`config.mk`:
```
export PLATFORM = asap7
export DESIGN_NAME = pc_stack_flat
export DESIGN_NICKNAME = d
export VERILOG_FILES = /design/src/rtl/pc_pkg.sv /design/src/rtl/pc_stack_if.sv /design/src/rtl/pc_ras.sv /design/src/rtl/pc_stack.sv /design/src/flat_wrapper.sv
export SDC_FILE = /design/constraint.sdc
export NUM_CORES = 1
export LEC_CHECK = 0
export ABC_AREA = 1
export BUFFER_PORTS_ARGS = -buffer_cell BUFx2_ASAP7_75t_R
export CORE_MARGIN = 1
export CORE_UTILIZATION = 40
export CORNER = WC
export CTS_CLUSTER_DIAMETER = 20
export DETAILED_ROUTE_END_ITERATION = 12
export PLACE_DENSITY_LB_ADDON = 0.12
export SLEW_MARGIN = 20
export SYNTH_ARGS = -nofsm -noshare
export SYNTH_HDL_FRONTEND = slang
export SYNTH_SLANG_ARGS = --single-unit
```
`constraint.sdc`:
```
# times in ps, capacitances in fF
create_clock -name clk -period 580 [get_ports clk]
set_input_delay 58 -clock clk [delete_from_list [all_inputs] [get_ports clk]]
set_output_delay 58 -clock clk [all_outputs]
set_load 5 [all_outputs]
```
`src/rtl/pc_pkg.sv`:
```
// Shared types for the picoMIPS PC with return-address stack.
// Holds the per-cycle PC operation and the control priority resolver.
package pc_pkg;

    typedef enum logic [2:0] {
        OP_HOLD,
        OP_INCR,
        OP_REL,
        OP_ABS,
        OP_CALL,
        OP_RET
    } pc_op_t;

    // Exactly one action per cycle; lower-priority controls are dropped.
    function automatic pc_op_t pc_resolve(input logic stall, input logic ret,
                                          input logic call, input logic absb,
                                          input logic rel, input logic incr);
        pc_op_t op;
        op = OP_HOLD;
        if (stall)     op = OP_HOLD;
        else if (ret)  op = OP_RET;
        else if (call) op = OP_CALL;
        else if (absb) op = OP_ABS;
        else if (rel)  op = OP_REL;
        else if (incr) op = OP_INCR;
        return op;
    endfunction

endpackage

```
`src/rtl/pc_stack_if.sv`:
```
// Decode-side control bundle and status outputs of the program counter.
interface pc_stack_if #(parameter int Psize = 8);
    logic             stall;
    logic             PCincr;
    logic             PCrelbranch;
    logic             PCabsbranch;
    logic             PCcall;
    logic             PCret;
    logic             err_clr;
    logic [Psize-1:0] Branchaddr;
    logic [Psize-1:0] PCout;
    logic             stack_full;
    logic             stack_empty;
    logic             ovf_err;
    logic             unf_err;

    modport master (
        output stall, PCincr, PCrelbranch, PCabsbranch, PCcall, PCret, err_clr, Branchaddr,
        input  PCout, stack_full, stack_empty, ovf_err, unf_err
    );

    modport slave (
        input  stall, PCincr, PCrelbranch, PCabsbranch, PCcall, PCret, err_clr, Branchaddr,
        output PCout, stack_full, stack_empty, ovf_err, unf_err
    );
endinterface

```
`src/rtl/pc_ras.sv`:
```
// Return-address stack as a circular buffer; a push while full overwrites
// the oldest entry so the most recent Depth return addresses survive.
module pc_ras #(
    parameter int Psize = 8,
    parameter int Depth = 4
) (
    input  logic             clk,
    input  logic             reset,
    input  logic             push,
    input  logic             pop,
    input  logic [Psize-1:0] din,
    output logic [Psize-1:0] dout,
    output logic             full,
    output logic             empty,
    output logic             drop
);
    localparam int PW = (Depth > 1) ? $clog2(Depth) : 1;
    localparam int CW = $clog2(Depth + 1);

    logic [Psize-1:0] mem [Depth];
    logic [PW-1:0]    top;
    logic [CW-1:0]    cnt;
    logic [PW-1:0]    top_up;
    logic [PW-1:0]    top_dn;

    // Explicit wrap so non-power-of-two depths stay inside the array.
    assign top_up = (top == PW'(Depth - 1)) ? '0 : top + 1'b1;
    assign top_dn = (top == '0) ? PW'(Depth - 1) : top - 1'b1;

    assign full  = (cnt == CW'(Depth));
    assign empty = (cnt == '0);
    assign dout  = mem[top];
    assign drop  = push & full;

    always_ff @(posedge clk or negedge reset) begin
        if (!reset) begin
            top <= '0;
            cnt <= '0;
        end else if (push) begin
            top <= top_up;
            if (!full) cnt <= cnt + 1'b1;
        end else if (pop && !empty) begin
            top <= top_dn;
            cnt <= cnt - 1'b1;
        end
    end

    always_ff @(posedge clk) begin
        if (push) mem[top_up] <= din;
    end

endmodule

```
`src/rtl/pc_stack.sv`:
```
// picoMIPS program counter: increment, absolute/relative branch, call/return
// through a return-address stack, with sticky overflow/underflow flags.
module pc_stack
    import pc_pkg::*;
#(
    parameter int Psize = 8,
    parameter int Depth = 4
) (
    input  logic        clk,
    input  logic        reset,
    pc_stack_if.slave   bus
);
    pc_op_t           op;
    logic [Psize-1:0] pc;
    logic [Psize-1:0] pc_nxt;
    logic [Psize-1:0] addend;
    logic [Psize-1:0] sum;
    logic [Psize-1:0] ras_top;
    logic             ras_full;
    logic             ras_empty;
    logic             ras_drop;
    logic             push;
    logic             pop;
    logic             ovf_set;
    logic             unf_set;
    logic             ovf_q;
    logic             unf_q;

    assign op = pc_resolve(bus.stall, bus.PCret, bus.PCcall, bus.PCabsbranch,
                           bus.PCrelbranch, bus.PCincr);

    // One adder serves increment, relative branch, call return address and
    // the empty-return NOP.
    always_comb begin
        addend = Psize'(1);
        if (op == OP_REL) addend = bus.Branchaddr;
    end
    assign sum = pc + addend;

    always_comb begin
        pc_nxt = pc;
        case (op)
            OP_INCR, OP_REL: pc_nxt = sum;
            OP_ABS, OP_CALL: pc_nxt = bus.Branchaddr;
            OP_RET:          pc_nxt = ras_empty ? sum : ras_top;
            default:         pc_nxt = pc;
        endcase
    end

    assign push    = (op == OP_CALL);
    assign pop     = (op == OP_RET) && !ras_empty;
    assign ovf_set = ras_drop;
    assign unf_set = (op == OP_RET) && ras_empty;

    pc_ras #(.Psize(Psize), .Depth(Depth)) u_ras (
        .clk   (clk),
        .reset (reset),
        .push  (push),
        .pop   (pop),
        .din   (sum),
        .dout  (ras_top),
        .full  (ras_full),
        .empty (ras_empty),
        .drop  (ras_drop)
    );

    // Set beats clear when both land in the same cycle.
    always_ff @(posedge clk or negedge reset) begin
        if (!reset) begin
            pc    <= '0;
            ovf_q <= 1'b0;
            unf_q <= 1'b0;
        end else begin
            pc    <= pc_nxt;
            ovf_q <= ovf_set | (ovf_q & ~bus.err_clr);
            unf_q <= unf_set | (unf_q & ~bus.err_clr);
        end
    end

    assign bus.PCout       = pc;
    assign bus.stack_full  = ras_full;
    assign bus.stack_empty = ras_empty;
    assign bus.ovf_err     = ovf_q;
    assign bus.unf_err     = unf_q;

endmodule

```
`src/flat_wrapper.sv`:
```
// flat-port wrapper written by rule: the top's interface ports become plain ports
module pc_stack_flat import pc_pkg::*;
#(
    parameter int Psize = 8,
    parameter int Depth = 4
)
  (clk, reset, bus_stall, bus_PCincr, bus_PCrelbranch, bus_PCabsbranch, bus_PCcall, bus_PCret, bus_err_clr, bus_Branchaddr, bus_PCout, bus_stack_full, bus_stack_empty, bus_ovf_err, bus_unf_err);
  pc_stack_if #(.Psize(Psize)) bus_i ();
  input  logic clk;
  input  logic reset;
  input wire logic [$bits(bus_i.stall)-1:0] bus_stall;
  input wire logic [$bits(bus_i.PCincr)-1:0] bus_PCincr;
  input wire logic [$bits(bus_i.PCrelbranch)-1:0] bus_PCrelbranch;
  input wire logic [$bits(bus_i.PCabsbranch)-1:0] bus_PCabsbranch;
  input wire logic [$bits(bus_i.PCcall)-1:0] bus_PCcall;
  input wire logic [$bits(bus_i.PCret)-1:0] bus_PCret;
  input wire logic [$bits(bus_i.err_clr)-1:0] bus_err_clr;
  input wire logic [$bits(bus_i.Branchaddr)-1:0] bus_Branchaddr;
  output wire logic [$bits(bus_i.PCout)-1:0] bus_PCout;
  output wire logic [$bits(bus_i.stack_full)-1:0] bus_stack_full;
  output wire logic [$bits(bus_i.stack_empty)-1:0] bus_stack_empty;
  output wire logic [$bits(bus_i.ovf_err)-1:0] bus_ovf_err;
  output wire logic [$bits(bus_i.unf_err)-1:0] bus_unf_err;
  assign bus_i.stall = bus_stall;
  assign bus_i.PCincr = bus_PCincr;
  assign bus_i.PCrelbranch = bus_PCrelbranch;
  assign bus_i.PCabsbranch = bus_PCabsbranch;
  assign bus_i.PCcall = bus_PCcall;
  assign bus_i.PCret = bus_PCret;
  assign bus_i.err_clr = bus_err_clr;
  assign bus_i.Branchaddr = bus_Branchaddr;
  assign bus_PCout = bus_i.PCout;
  assign bus_stack_full = bus_i.stack_full;
  assign bus_stack_empty = bus_i.stack_empty;
  assign bus_ovf_err = bus_i.ovf_err;
  assign bus_unf_err = bus_i.unf_err;
  pc_stack #(.Psize(Psize), .Depth(Depth)) u_core (.clk(clk), .reset(reset), .bus(bus_i));
endmodule
```
# Word level (Yosys, flattened, before mapping)
# Memory sizes are Yosys's and may differ from the RTL's.
# Index checks and enable logic that the tools add are counted.
word_totals:
  regBits: 15
  ramBits: 32
  input_bits: 17
  word_cells: 54
  mem_count: 1
mem_list:
  columns: ["memory", "depth", "word_bits", "read_ports", "rd_clocked_by_memory_dff", "wr", "line", "text"]
  rows:
  - ["u_core.u_ras.mem", 4, 8, 1, 0, 1, "pc_ras.sv:20", "logic [Psize-1:0] mem [Depth];"]
classes:
  n_addsub: 5
  n_eq_ne: 8
  muxes: 18
  bitwise: 6
  reduce_logical: 11
op_table:
  columns: ["operator", "n"]
  rows:
  - ["2-to-1 mux 3 bit", 8]
  - ["one-hot mux 8 bit (3 select lines)", 1]
  - ["2-to-1 mux 8 bit", 2]
  - ["equality test 3 bit (second input constant)", 3]
  - ["adder 8 bit", 1]
  - ["2-to-1 mux 2 bit", 4]
  - ["equality test 3 x 2 -> 1 bit (second input constant)", 2]
  - ["OR reduction 2 bit", 2]
  - ["adder 3 x 1 -> 3 bit (second input constant)", 1]
  - ["bitwise AND 1 bit", 3]
  - ["equality test 3 x 1 -> 1 bit (second input constant)", 1]
  - ["logical AND 1 bit", 3]
  - ["logical NOT 3 bit", 1]
  - ["2-to-1 mux 1 bit", 3]
  - ["nonzero test 3 bit", 1]
  - ["subtractor 3 x 1 -> 3 bit (second input constant)", 1]
  - ["adder 2 x 1 -> 2 bit (second input constant)", 1]
  - ["equality test 2 bit (second input constant)", 1]
  - ["logical NOT 2 bit", 1]
  - ["inequality test 2 bit (second input constant)", 1]
  - ["bitwise OR 1 bit", 2]
  - ["AND reduction 2 bit", 1]
  - ["nonzero test 2 bit", 1]
  - ["subtractor 2 x 1 -> 2 bit (second input constant)", 1]
  - ["2 further kinds", 2]

# Longest topological paths before layout
# Gate-level depths: netlist of the first run.
logic_depth:
  ltp_word: 11
  ltp_mapped: 13
  mapped_depth_nobuf: 13

# Hierarchy
# A second synthesis of the first run with hierarchy kept.
hier_totals:
  cells_unflattened: 372
  area_unflattened_um2: 47.764
modules_own_cells:
  columns: ["module", "n_inst", "cells_each", "area_each_um2", "seq_area_each_um2"]
  rows:
  - ["pc_ras", 1, 199, 27.031, 11.227]
  - ["pc_stack", 1, 173, 20.733, 3.791]

# Worst setup path before layout of the first run
# Ideal clock, no wire load.
synth_path:
  kind: "in2reg"
  from: "in bus_PCcall"
  to: "reg u_core.pc[4], in the netlist u_core.bus.PCout[4]"
  arrival_ps: 435.8
  t_required_ps: 543.5
  slack_ps: 107.6
  stages: 11
  n_path_buf: 0
  cell_sequence: "NOR2x1 -> NAND2x1 -> NOR2x2 -> NAND2x2 -> NOR2x2 -> XOR2x2 -> NOR2x2 -> AO21x1 -> XOR2x2 -> NAND2x1 -> AOI21x1"
synth_via:
  elab_chain_len: 8
  word_cells_on_any_way: 15
  classes_between: "add/sub: 1; eq/ne: 5; mux: 6; reduce/logical: 3"
synth_lines:
  columns: ["item", "line", "text"]
  rows:
  - ["start: declaration", "flat_wrapper.sv:15", "input wire logic [$bits(bus_i.PCcall)-1:0] bus_PCcall;"]
  - ["2-to-1 mux 3 bit *", "pc_pkg.sv:22", "else if (call) op = OP_CALL;"]
  - ["2-to-1 mux 3 bit *", "pc_pkg.sv:21", "else if (ret) op = OP_RET;"]
  - ["2-to-1 mux 3 bit *", "pc_pkg.sv:20", "if (stall) op = OP_HOLD;"]
  - ["equality test 3 x 2 -> 1 bit", "pc_stack.sv:36, pc_stack.sv:42", null]
  - ["2-to-1 mux 8 bit", "pc_stack.sv:36", "if (op == OP_REL) addend = bus.Branchaddr;"]
  - ["adder 8 bit", "pc_stack.sv:38", "assign sum = pc + addend;"]
  - ["2-to-1 mux 8 bit", "pc_stack.sv:45", "OP_RET: pc_nxt = ras_empty ? sum : ras_top;"]
  - ["one-hot mux 8 bit (3 select lines)", "pc_stack.sv:42", "case (op)"]
  - ["end signal: assignment", "pc_stack.sv:74", "pc <= pc_nxt;"]
  - ["end: declaration", "pc_stack.sv:14", "logic [Psize-1:0] pc;"]
# Every way passes the cells marked *; elsewhere a longest branch is shown, timed or not.
# A chain may end at the register's enable or synchronous reset.

# Final worst setup path of the first run
layout_path:
  from: "reg u_core.u_ras.cnt[1]"
  to: "reg u_core.pc[1], in the netlist u_core.bus.PCout[1]"
layout_via:
  elab_chain_len: 3
layout_lines:
  columns: ["item", "line", "text"]
  rows:
  - ["start: declaration", "pc_ras.sv:22", "logic [CW-1:0] cnt;"]
  - ["start signal: assignment", "pc_ras.sv:41", "if (!full) cnt <= cnt + 1'b1;"]
  - ["start signal: assignment", "pc_ras.sv:44", "cnt <= cnt - 1'b1;"]
  - ["logical NOT 3 bit", "pc_ras.sv:31", "assign empty = (cnt == '0);"]
  - ["2-to-1 mux 8 bit", "pc_stack.sv:45", null]
  - ["one-hot mux 8 bit (3 select lines)", "pc_stack.sv:42", null]
# No other way between the ends.

==> run_results.csv, run 1 <==
group,metric,value,unit
outcome,outcome,"finished, final reports clean",
clock_network,htreeDepth,2,
worst_setup_path,cp-end-kind,"register",
logic_synthesis,synth_area,45.11,um2
global_route,grt-ovfl-total,0,
routing,via_per_inst,6.109,
routing,ant_nets,0,
global_route,grt_pass1_vias,2832,
routing,wl,853,um
sta,clock.fmax,2062,MHz
worst_setup_path,crit_family,"simple AND/OR/NAND/NOR gates",
power,cellPowerDensity,9113,mW/mm2
layout,drive_gt1_frac,0.2530,
logic_synthesis,synthTopCellsByArea,"DFFHQNx1 21%, DFFASRHQNx1 13%, NOR2x1 10%",
clock_network,clockBufferDepth,2,
worst_setup_path,crit_buf_inv,2,
logic_synthesis,synth_common_cells,"65 x INVx1, 54 x NOR2x1, 32 x DFFHQNx1",
die,rows,39,
logic_synthesis,avgSynthCellArea,0.1233,um2
logic_synthesis,synth_largest_area_cell,"DFFHQNx1",
sta,final.setup_skew,11.61,ps
run,drv_cap,0,
placed_design,gp_congestion,0.5183,
logic_synthesis,synthDistinctLibCells,31,
die,initial_core_util,0.4048,
layout,diodes,0,
logic_synthesis,synth_seq_cells,47,
logic_synthesis,yosysWarnings,1,
die,core,111.5,um2
worst_setup_path,cpMaxStageDelayCell,"DFFASRHQNx1",
die,pin_count,29,
logic_synthesis,synthArstFlopShare,0.3191,
logic_synthesis,synthCells,366,
sta,post-route-period-util,0.8360,
clock_network,clk_latency,90,ps
clock_network,cts_buffers,5,
sta,worst_slew_pin_slew,130.9,ps
routing,drt_drc_violations_left,0,
routing,routedWlPerCell,1.716,um
routing,firstDrtPassIters,2,
placed_design,dp_slack,33.00,ps
clock_network,cts_setup_buffers,0,
logic_synthesis,synth_flop_cell,"DFFHQNx1",
logic_synthesis,synth_most_common_cell,"INVx1",
worst_setup_path,critPathKind,"register to register",
clock_network,path_clk_slew,71,ps
sta,finalHoldViolations,0,
logic_synthesis,synth_seq_area_share,0.3329,
sta,rsz0062_at_grt,"false",
placed_design,portBuffers,28,
worst_setup_path,cp_max_fo,10,
worst_setup_path,crit_chain,"AND3x1, OR3x1, INVx2, NOR2x1, BUFx2, NAND2x1, AOI22x1",
sta,maxSlewViolCount,0,
logic_synthesis,yosysTopAreaCellShare,0.2069,
min_path,hp-class,"primary input to asynchronous set/reset pin",
die,die_x,12.62,um
layout,area_growth,13.31,%
layout,final_cells,497,
sta,setup_violations,0,
clock_network,cts-root-buf,"BUFx2",
routing,vias,3036,
global_route,grtUsageTotal,0.06696,
die,die_area,159.2,um2
sta,min_period,484.9,ps
sta,relSlewSlack,0.5909,
die,die_h,12.62,um
worst_setup_path,arrival,542,ps
routing,drt-initial-drc-count,29,
layout,nets,435,
global_route,grt_pass1_wl,1.362,mm
sta,tns,0,ps
placed_design,dp.cells,482,
worst_setup_path,startpoint_type,"register",
power,p_leak,481.3,nW
power,ir_drop,3.320,mV
sta,whs,13.15,ps
global_route,grt_start_max_net_pins,17,
worst_setup_path,max_stage_delay,132,ps
clock_network,tritoncts,"built",
sta,worst_slack,95.14,ps
placed_design,post-dp-hpwl,657.2,um
clock_network,clkSinkCount,47,
worst_setup_path,required,637,ps
cells by family after synthesis:
kind of cell    Yosys count  synth area share
buf+inv                  77           0.08112
other cells               1         0.0009696
xor+xnor                 20           0.07143
simple gates            114            0.2456
flops                    47            0.3329
compound gates          107            0.2679
where the power goes:
group | internal (mW) | switching [mW] | total, mW
registers | 0.142 | 0.0271 | 0.169
logic | 0.116 | 0.144 | 0.260
clock network | 0.00973 | 0.0266 | 0.0364
per-stage QoR:
step                      total power [mW]  instance area (um2)  utilization
after floorplan                     0.3957                45.72            -
after global placement              0.4320                49.75       0.4464
after detailed placement            0.4329                49.75       0.4464
after CTS                           0.4698                51.04       0.4580
after global routing                0.4877                51.12       0.4587
final                               0.4658                51.12       0.4587
worst reg2reg max path: stages (launching register included):
cell and delay [ps]:
DFFASRHQNx1 132, AND3x1 60, OR3x1 44, INVx2 49, NOR2x1 64, BUFx2 62
NAND2x1 21, AOI22x1 23
placed cells by master (no fill, tap or decap), types with 3 or more instances in the layout:
master        n
XOR2x2       18
DFFASRHQNx1  15
OA21x2        4
NAND3x1       6
DFFHQNx1     32
NOR2x2        9
AO21x1       29
NOR2x1       54
AOI211x1      3
AND3x1        5
OAI21x1      16
AOI21x1      29
INVx2         4
AND2x2       16
TIEHIx1      15
OA211x2       4
INVx1        65
BUFx2        44
AO22x1       16
NAND2x1      19
AOI22x1       3
cell type report:
cell class | instances | area (um2)
fillers | 620 | 60.33
multi-input cells | 241 | 26.39
flip-flops and latches | 47 | 15.02
inverters | 69 | 3.076
repair buffers | 39 | 2.843
well taps | 78 | 2.274
tie cells | 15 | 0.6561
clock inverters | 3 | 0.4957
clock buffers | 5 | 0.3645
repair_timing:
item | 4_1_cts | 5_1_grt
hold buffers | 6 | 1
gates resized for setup | 0 | 0
hold endpoints to repair | 20 | 1
worst paths after layout:
path | end | depth (start not counted) | start | slack, ps
worst min-delay path | u_core.u_ras.cnt[0] | 3 | reset | 13
min in group clk | u_core.bus.ovf_err | 4 | bus_err_clr | 17
worst max-delay path | u_core.bus.PCout[1] | 7 | u_core.u_ras.cnt[1] | 95
worst min register to register | u_core.bus.PCout[1] | 1 | u_core.bus.PCout[1] | 92
max in group asynchronous | u_core.bus.PCout[0] | 3 | reset | 527
worst max register to register | u_core.bus.PCout[1] | 7 | u_core.u_ras.cnt[1] | 95
routing by layer:
layer | GRT usage | wire length [um] | share of wire | vias to the layer above
M7 | 0 | 0 | 0 | -
M6 | 0 | 0 | 0 | 0
M5 | 0.01835 | 23 | 0.027 | 0
M4 | 0.01332 | 36 | 0.042 | 23
M3 | 0.1337 | 416 | 0.49 | 85
M2 | 0.1604 | 377 | 0.44 | 1668
M1 | - | - | - | 1260
state kept, by name (all words and copies together), names as in the netlist:
signal,flops
u_core.u_ras.top,2
u_core.u_ras.mem,32
u_core.bus.unf_err,1
u_core.bus.ovf_err,1
u_core.u_ras.cnt,3
u_core.bus.PCout,8
(Power assumes the default switching activity.)
==> inputs of run 2 (changes only) <==
ABC_AREA = 0   (was 1)
clock period = 390 ps   (was 580 ps; I/O delays follow)
==> run 2 against run 1 <==
Effect of this change: the run now ends with setup timing unresolved; maximum frequency rose by 9.3%; largest cell class unchanged; global-route usage rose by 2.3 points; largest power group unchanged; non-clock buffer count rose by 116; flip-flop and latch count did not move.
==> run_results.csv, run 2 <==
group,metric,value,unit
outcome,outcome,"finished, violations left",
outcome,violations,"setup timing",
logic_synthesis,synth_area,52.18,um2
global_route,grt-ovfl-total,0,
sta,worst_slack,-53.41,ps
sta,min_period,443.4,ps
logic_synthesis,synth_largest_area_cell,"DFFHQNx1",
worst_setup_path,cpMaxStageDelayCell,"DFFASRHQNx1",
placed_design,dp_slack,-102.5,ps
power,switchingPower,323.5,uW
clock_network,cts_buffers,5,
min_path,hp-class,"primary input to asynchronous set/reset pin",
worst_setup_path,max_stage_delay,117,ps
worst_setup_path,crit_family,"compound AO/OA/AOI/OAI gates",
placed_design,post-dp-hpwl,1.005,mm
sta,rsz0062_at_grt,"true",
layout,nets,575,
layout,largest_reg_flops,32,
sta,setup_violations,36,
sta,clock.fmax,2255,MHz
worst_setup_path,critPathKind,"register to register",
routing,ant_nets,0,
layout,area_growth,28.72,%
die,die_x,13.42,um
worst_setup_path,cp-end-kind,"register",
die,core,129.2,um2
sta,final.setup_skew,6.455,ps
clock_network,cts-root-buf,"BUFx4",
clock_network,path_clk_slew,43,ps
layout,drive_gt1_frac,0.5295,
worst_setup_path,arrival,505,ps
worst_setup_path,crit_buf_inv,1,
worst_setup_path,crit_chain,"OR2x2, AO31x2, OA31x2, BUFx3, AOI221x1, OA21x2, OA31x2",
clock_network,clkSinkCount,47,
die,die_h,13.42,um
logic_synthesis,synthCells,418,
layout,final_cell_mix,"110 x BUFx2, 45 x NAND2x1, 36 x INVx1",
clock_network,clk_latency,87,ps
die,rows,42,
sta,tns,-965.9,ps
logic_synthesis,synth_flop_cell,"DFFHQNx1",
routing,wl_m4,79,um
power,seqPwrFrac,0.286,
layout,diodes,0,
routing,route.m3.wl,625,um
clock_network,htreeDepth,2,
routing,via_per_inst,6.709,
clock_network,clockBufferDepth,2,
routing,drt_drc_violations_left,0,
power,combPwrFrac,0.632,
power,ir_drop,3.270,mV
worst_setup_path,cp_common_cell,"OA31x2",
logic_synthesis,synth_seq_cells,47,
logic_synthesis,yosysTopAreaCellShare,0.1788,
power,p_leak,778.3,nW
global_route,grt_pass1_vias,4011,
routing,wl,1.278,mm
routing,drt-initial-drc-count,73,
sta,worst_slew_pin_slew,117.8,ps
power,swShare,0.3777,
sta,post-route-period-util,1.137,
global_route,grt_pass1_wl,2.032,mm
sta,maxSlewViolCount,0,
routing,routedWlPerCell,1.988,um
run,drv_cap,0,
logic_synthesis,synthArstFlopShare,0.3191,
power,internal_power,532.3,uW
worst_setup_path,startpoint_type,"register",
placed_design,portBuffers,28,
die,die_area,180.1,um2
layout,post-route-util,0.5199,
logic_synthesis,synth_most_common_cell,"NAND2x1",
worst_setup_path,required,452,ps
die,pin_count,29,
routing,drt-m2-wl,545,um
logic_synthesis,synthDistinctLibCells,42,
routing,firstDrtPassIters,4,
global_route,grtUsageTotal,0.09006,
logic_synthesis,synth_common_cells,"49 x NAND2x1, 42 x INVx1, 33 x AO21x1",
logic_synthesis,synth_seq_area_share,0.2878,
logic_synthesis,synthTopCellsByArea,"DFFHQNx1 18%, DFFASRHQNx1 11%, NAND2x1 8.2%",
sta,relSlewSlack,0.6318,
sta,finalHoldViolations,0,
global_route,grt_start_max_net_pins,16,
placed_design,gp_congestion,0.5559,
logic_synthesis,yosysWarnings,1,
layout,final.fill_count,720,
power,cellPowerDensity,12750,mW/mm2
power,total_power,856.5,uW
die,initial_core_util,0.4039,
layout,regMostFlops,"u_core.u_ras.mem",
power,p_clk_frac,0.082,
worst_setup_path,cp_max_fo,5,
clock_network,tritoncts,"built",
routing,vias,4314,
logic_synthesis,avgSynthCellArea,0.1248,um2
layout,mostFrequentLayoutCell,"BUFx2",
==> run 2: changes by cell type after synthesis, sizes merged, moves of 23 or more <==
cell,before,now
NOR2,63,11
NAND2,20,49
BUF,8,36
OA21,4,32
INV,69,42
OR3,1,25
AOI21,29,6
==> run 2: power groups by stage <==
stage               logic (mW)  clock network [mW]  registers [mW]
floorplan                0.383                   0           0.244
global placement         0.478                   0           0.248
detailed placement       0.479                   0           0.249
CTS                      0.517              0.0717           0.245
global route             0.566              0.0754           0.249
finish                   0.541              0.0701           0.245
==> run 2: path summary, 6_finish.rpt <==
| kind | start | to | slack, ps | cells past startpoint |
|---|---|---|---|---|
| worst min-delay path | reset | u_core.u_ras.cnt[1] | 2 | 3 |
| worst min register to register | u_core.u_ras.mem[3][7] | u_core.u_ras.mem[3][7] | 85 | 1 |
| max in group asynchronous | reset | u_core.bus.PCout[5] | 352 | 3 |
| worst max register to register | u_core.bus.PCout[0] | u_core.bus.PCout[6] | -53 | 7 |
| min in group clk | bus_PCret | u_core.bus.unf_err | 20 | 3 |
| worst max-delay path | u_core.bus.PCout[0] | u_core.bus.PCout[6] | -53 | 7 |
==> run 2: through the flow <==
step	instances	instance area [um2]	hold slack [ps]
after global placement	612	62.88	65.02
after floorplan	432	53.17	10.75
after global routing	643	67.17	0.8350
after detailed placement	612	62.88	63.95
final	643	67.17	1.539
after CTS	632	65.64	0.3438
==> run 2: what timing repair did <==
item                                    in CTS  in global routing
hold buffers                                 3                  1
endpoints found under the setup margin      38                 41
cloned                                       1                  0
setup buffers                                8                 11
hold endpoints to repair                    17                  1
resized for setup                           26                 16
pin swaps                                   26                 21
==> run 2: logic make-up after synthesis <==
kind of cell	Yosys count	synth area share
simple gates	138	0.2428
compound gates	135	0.3180
buf+inv	78	0.09193
flops	47	0.2878
xor+xnor	18	0.05616
fa+ha+maj	1	0.002515
other cells	1	0.0008382
==> run 2: worst min-delay path: cells and delay by family <==
kind | cells | cell delay [ps]
buffers and inverters | 3 | 105
==> run 2: routing by layer <==
metal | track usage | vias up | share of wire
M1 | - | 1714 | -
M2 | 0.2138 | 2388 | 0.43
M3 | 0.1838 | 185 | 0.49
M4 | 0.01886 | 27 | 0.062
M5 | 0.02042 | 0 | 0.021
M6 | 0 | 0 | 0
M7 | 0 | - | 0
==> run 2: layout make-up <==
class	instances	area, um2	share of cell area
tie cells	15	0.6561	0.009768
flip-flops and latches	47	15.02	0.2236
well taps	84	2.449	0.03647
clock buffers	7	0.8311	0.01237
repair buffers	155	13.44	0.2001
inverters	42	1.939	0.02887
clock inverters	1	0.07290	0.001085
multi-input cells	292	32.76	0.4877
